### src/rtl/dff_elastic_pipe.sv
// Elastic register pipeline: DEPTH valid-tagged stages with a collapsing ready chain,
// flush of all valids, and a registered occupancy count.
module dff_elastic_pipe #(
  parameter int unsigned       WIDTH     = 8,
  parameter int unsigned       DEPTH     = 4,
  parameter logic [WIDTH-1:0]  RESET_VAL = '0
) (
  input  logic                           clk,
  input  logic                           rst,
  input  logic                           flush,
  input  logic                           in_valid,
  input  logic [WIDTH-1:0]               in_data,
  output logic                           in_ready,
  output logic                           out_valid,
  output logic [WIDTH-1:0]               out_data,
  input  logic                           out_ready,
  output logic [$clog2(DEPTH+1)-1:0]     occupancy
);

  localparam int unsigned OCC_W = $clog2(DEPTH + 1);

  logic [DEPTH-1:0] v;
  logic [DEPTH-1:0] en;
  logic [DEPTH-1:0] mv;
  logic [WIDTH-1:0] d [DEPTH];
  logic             in_fire;
  logic             out_fire;

  // Ready chain resolved from the output end so a draining tail frees every stage behind it
  always_comb begin
    en = '0;
    mv = '0;
    mv[DEPTH-1] = v[DEPTH-1] & out_ready;
    en[DEPTH-1] = ~v[DEPTH-1] | mv[DEPTH-1];
    for (int i = int'(DEPTH) - 2; i >= 0; i--) begin
      mv[i] = v[i] & en[i+1];
      en[i] = ~v[i] | mv[i];
    end
  end

  assign in_ready  = en[0] & ~flush;
  assign in_fire   = in_valid & in_ready;
  assign out_fire  = mv[DEPTH-1];
  assign out_valid = v[DEPTH-1];
  assign out_data  = d[DEPTH-1];

  always_ff @(posedge clk) begin
    if (rst) begin
      v         <= '0;
      occupancy <= '0;
      for (int i = 0; i < int'(DEPTH); i++) begin
        d[i] <= RESET_VAL;
      end
    end else if (flush) begin
      // Data registers are left as-is; only the valid tags are dropped
      v         <= '0;
      occupancy <= '0;
    end else begin
      if (en[0]) begin
        d[0] <= in_data;
        v[0] <= in_fire;
      end
      for (int i = 1; i < int'(DEPTH); i++) begin
        if (en[i]) begin
          d[i] <= d[i-1];
          v[i] <= mv[i-1];
        end
      end
      occupancy <= occupancy + OCC_W'(in_fire) - OCC_W'(out_fire);
    end
  end

endmodule

### config.mk
export PLATFORM = ihp-sg13g2
export DESIGN_NAME = dff_elastic_pipe
export DESIGN_NICKNAME = d
export VERILOG_FILES = /design/src/rtl/dff_elastic_pipe.sv
export SDC_FILE = /design/constraint.sdc
export NUM_CORES = 1
export LEC_CHECK = 0
export BUFFER_PORTS_ARGS = -buffer_cell sg13g2_buf_2
export CORE_MARGIN = 20
export CORE_UTILIZATION = 25
export DETAILED_ROUTE_END_ITERATION = 10
export HOLD_SLACK_MARGIN = 0.1
export PLACE_DENSITY_LB_ADDON = 0.15
export REMOVE_ABC_BUFFERS = 1
export SYNTH_ARGS = -nofsm -noshare
export SYNTH_HDL_FRONTEND = slang
export SYNTH_SLANG_ARGS = --single-unit
### constraint.sdc
create_clock -name clk -period 2 [get_ports clk]
set_input_delay 0.3 -clock clk [delete_from_list [all_inputs] [get_ports clk]]
set_output_delay 0.3 -clock clk [all_outputs]
set_load 0.01 [all_outputs]
==> reports/qor.yml <==
grt:
  grt_max_degree: 9
  antenna_found_initial: 0
  first_global_vias: 1351
  grt_pass1_wl_um: 8730
  grtUsageTotal: 0.0340
  overflow: 0
timing:
  rsz0062_at_grt: "false"
  hold_ws_ns: 0.255
  period_minus_slack_ns: 1.34
  drv_fanout: 0
  fin_crit_sh: 0.670
  max-slew-margin-rel: 0.907
  tightest_slew_ns: 0.233
  fin_tns_setup_ns: 0
  fmax_mhz: 746
  fin_ws_ns: 0.659
  setup_viol: 0
  finalMaxSlewViolations: 0
  clock_skew_ns: 0.00641
  hold_viol_final: 0
floorplan:
  die_width_um: 157
  rows: 30
  num_io_pins: 26
  num_tap_cells: 0
  fp.dieH_um: 157
  start_util: 0.258
  core_area_um2: 13200
  die-area_um2: 24600
layout:
  fill_cells: 900
  antenna_cells: 0
  fin_nets: 253
  drive_gt1_frac: 0.180
  synthToLayoutAreaGrowth_pct: 16.7
synth:
  ys_seq_elements: 39
  yosysTopAreaCellShare: 0.560
  synth_seq_area_share: 0.560
  yosysMostFrequentCell: "dfrbpq_1"
  synth_common_cells: "dfrbpq_1, mux2_1, nor2b_1"
  synth_xor_area_frac: 0.00425
  synth_mux_area_frac: 0.133
  synthDistinctLibCells: 32
  ys.flop_type: "dfrbpq_1"
  synth_area_um2: 3410
  synth_comb_area_leader: "simple AND/OR/NAND/NOR gates"
  synth_area_leaders: "dfrbpq_1, mux2_1, nor2b_1"
  synth_top_cell_by_area: "dfrbpq_1"
  synth-simple-area-share: 0.190
  synth_compound_area_frac: 0.0632
  synth.yosys.warnings: 1
  synthCells: 173
  avgSynthCellArea_um2: 19.7
clock_network:
  cts_setup_buffers: 0
  htreeDepth: 3
  clock-root-buffer: "buf_4"
  cts_buffers: 9
  clk_pin_slew_worst_paths_ns: 0.04
  insertion_delay_ns: 0.23
  cts_hold_buf: 0
  cts_resized: 0
  cts.sink_count: 39
  cts_tree: "built"
  clock_tree.buffer_depth: 2
drt:
  ant_nets: 0
  drtIter0Drc: 51
  first_pass_iters: 4
  wirelength_um: 5600
  drc_errors: 0
  via_per_inst: 5.16
  wl_per_cell_um: 23.4
  vias: 1234
setup_path:
  cpMaxStageDelayCell: "dfrbpq_1"
  path_cells: "nand3b_1 > nor3_2 > nor2_1 > buf_2"
  crit_buf_inv: 1
  crit_arrival_ns: 1.04
  crit_type: "register to output port"
  crit_fanout: 5
  cp.required_ns: 1.70
  cpLargestDelayFamily: "simple AND/OR/NAND/NOR gates"
  reg2reg_to: "occupancy[0]"
  r2r_slack_ns: 0.81
  cp-start-kind: "register"
  r2r_cells: 5
  worstReg2RegStart: "v[3]"
  end_kind: "output port"
  cpPeakStageDelay_ns: 0.23
outcome:
  outcome: "complete, no violations"
worst_hold_path:
  holdPathEnd: "d[0][5]"
  hp-class: "input port to register"
  hp-start: "in_data[5]"
  whs_path_depth: 3
power:
  power.leakage_nw: 589
  power_density_nw_per_um2: 379
  irDropWorstVdd_mv: 3.14
place:
  io_buffers: 25
  gp_congestion: 0.488
  dp_slack_ns: 0.664
  post-dp-hpwl_um: 4210
job:
  cap_violations: 0
final cells by class:
cell class	instances	area, um2	area share
clock inverters	1	5.44	0.00137
tie cells	39	283	0.0710
repair buffers	35	299	0.0751
inverters	4	21.8	0.00546
clock buffers	9	131	0.0328
flip-flops and latches	39	1910	0.480
multi-input cells	112	1330	0.335
worst max-delay path by stage:
| stage | startpoint | to | slack, ns | cells after the start |
|---|---|---|---|---|
| 2_1_floorplan | out_ready | occupancy[2] | 0.83 | 4 |
| 3_3_place_gp | out_ready | occupancy[0] | 0.68 | 6 |
| 3_5_place_dp | out_ready | occupancy[0] | 0.66 | 6 |
| 4_1_cts | v[3] | in_ready | 0.62 | 4 |
| 5_1_grt | v[3] | in_ready | 0.53 | 4 |
| 6_report | v[3] | in_ready | 0.66 | 4 |
worst register-to-register path, stage delays in order, from the launching register on:
cell      delay [ns]
dfrbpq_1        0.23
nand3b_1        0.23
or3_1           0.26
buf_1           0.18
and3_1          0.12
nor3_2          0.06
cells in the final DEF (no fill, tap or decap), types with 2 or more instances in the layout:
master	netlist	routed
buf_1	13	10
mux2_1	25	25
nor2_1	6	6
dfrbpq_1	39	39
nor2b_1	24	24
nor3_2	2	2
buf_4	2	9
inv_1	4	5
buf_2	2	25
or2_1	2	2
and3_1	3	3
a21oi_1	12	12
nand2_2	3	3
nand2_1	2	2
nand3b_1	9	9
tiehi	1	39
o21ai_1	9	9
flip-flops by register name (all words and copies together) (netlist names):
name       count
d             32
v              4
occupancy      3
power breakdown:
group,switching (mW),internal (mW),total [mW]
Sequential,0.00649,1.08,1.09
Combinational,0.0416,0.0391,0.0808
Clock,0.178,0.166,0.345
routing by layer:
layer / global-route usage / wire (um) / up-vias
Metal3: 0.0560 / 2550 / 8
Metal4: 0 / 19 / 0
Metal5: 0 / 0 / -
Metal1: - / - / 709
Metal2: 0.0830 / 3030 / 517
cells by family after synthesis:
logic type,Yosys count
AO/OA/AOI/OAI,23
XOR/XNOR,1
buffers and inverters,21
flip-flops,39
multiplexers,25
other,1
AND/OR/NAND/NOR,63
per-stage QoR:
| stage | cell area [um2] | cells | power, mW | utilization |
|---|---|---|---|---|
| after floorplan | 3550 | 194 | 1.15 | - |
| after global placement | 3850 | 229 | 1.18 | 0.291 |
| after detailed placement | 3850 | 229 | 1.18 | 0.291 |
| after CTS | 3980 | 239 | 1.53 | 0.301 |
| after global routing | 3980 | 239 | 1.57 | 0.301 |
| final | 3980 | 239 | 1.51 | 0.301 |
(Power assumes the default switching activity.)
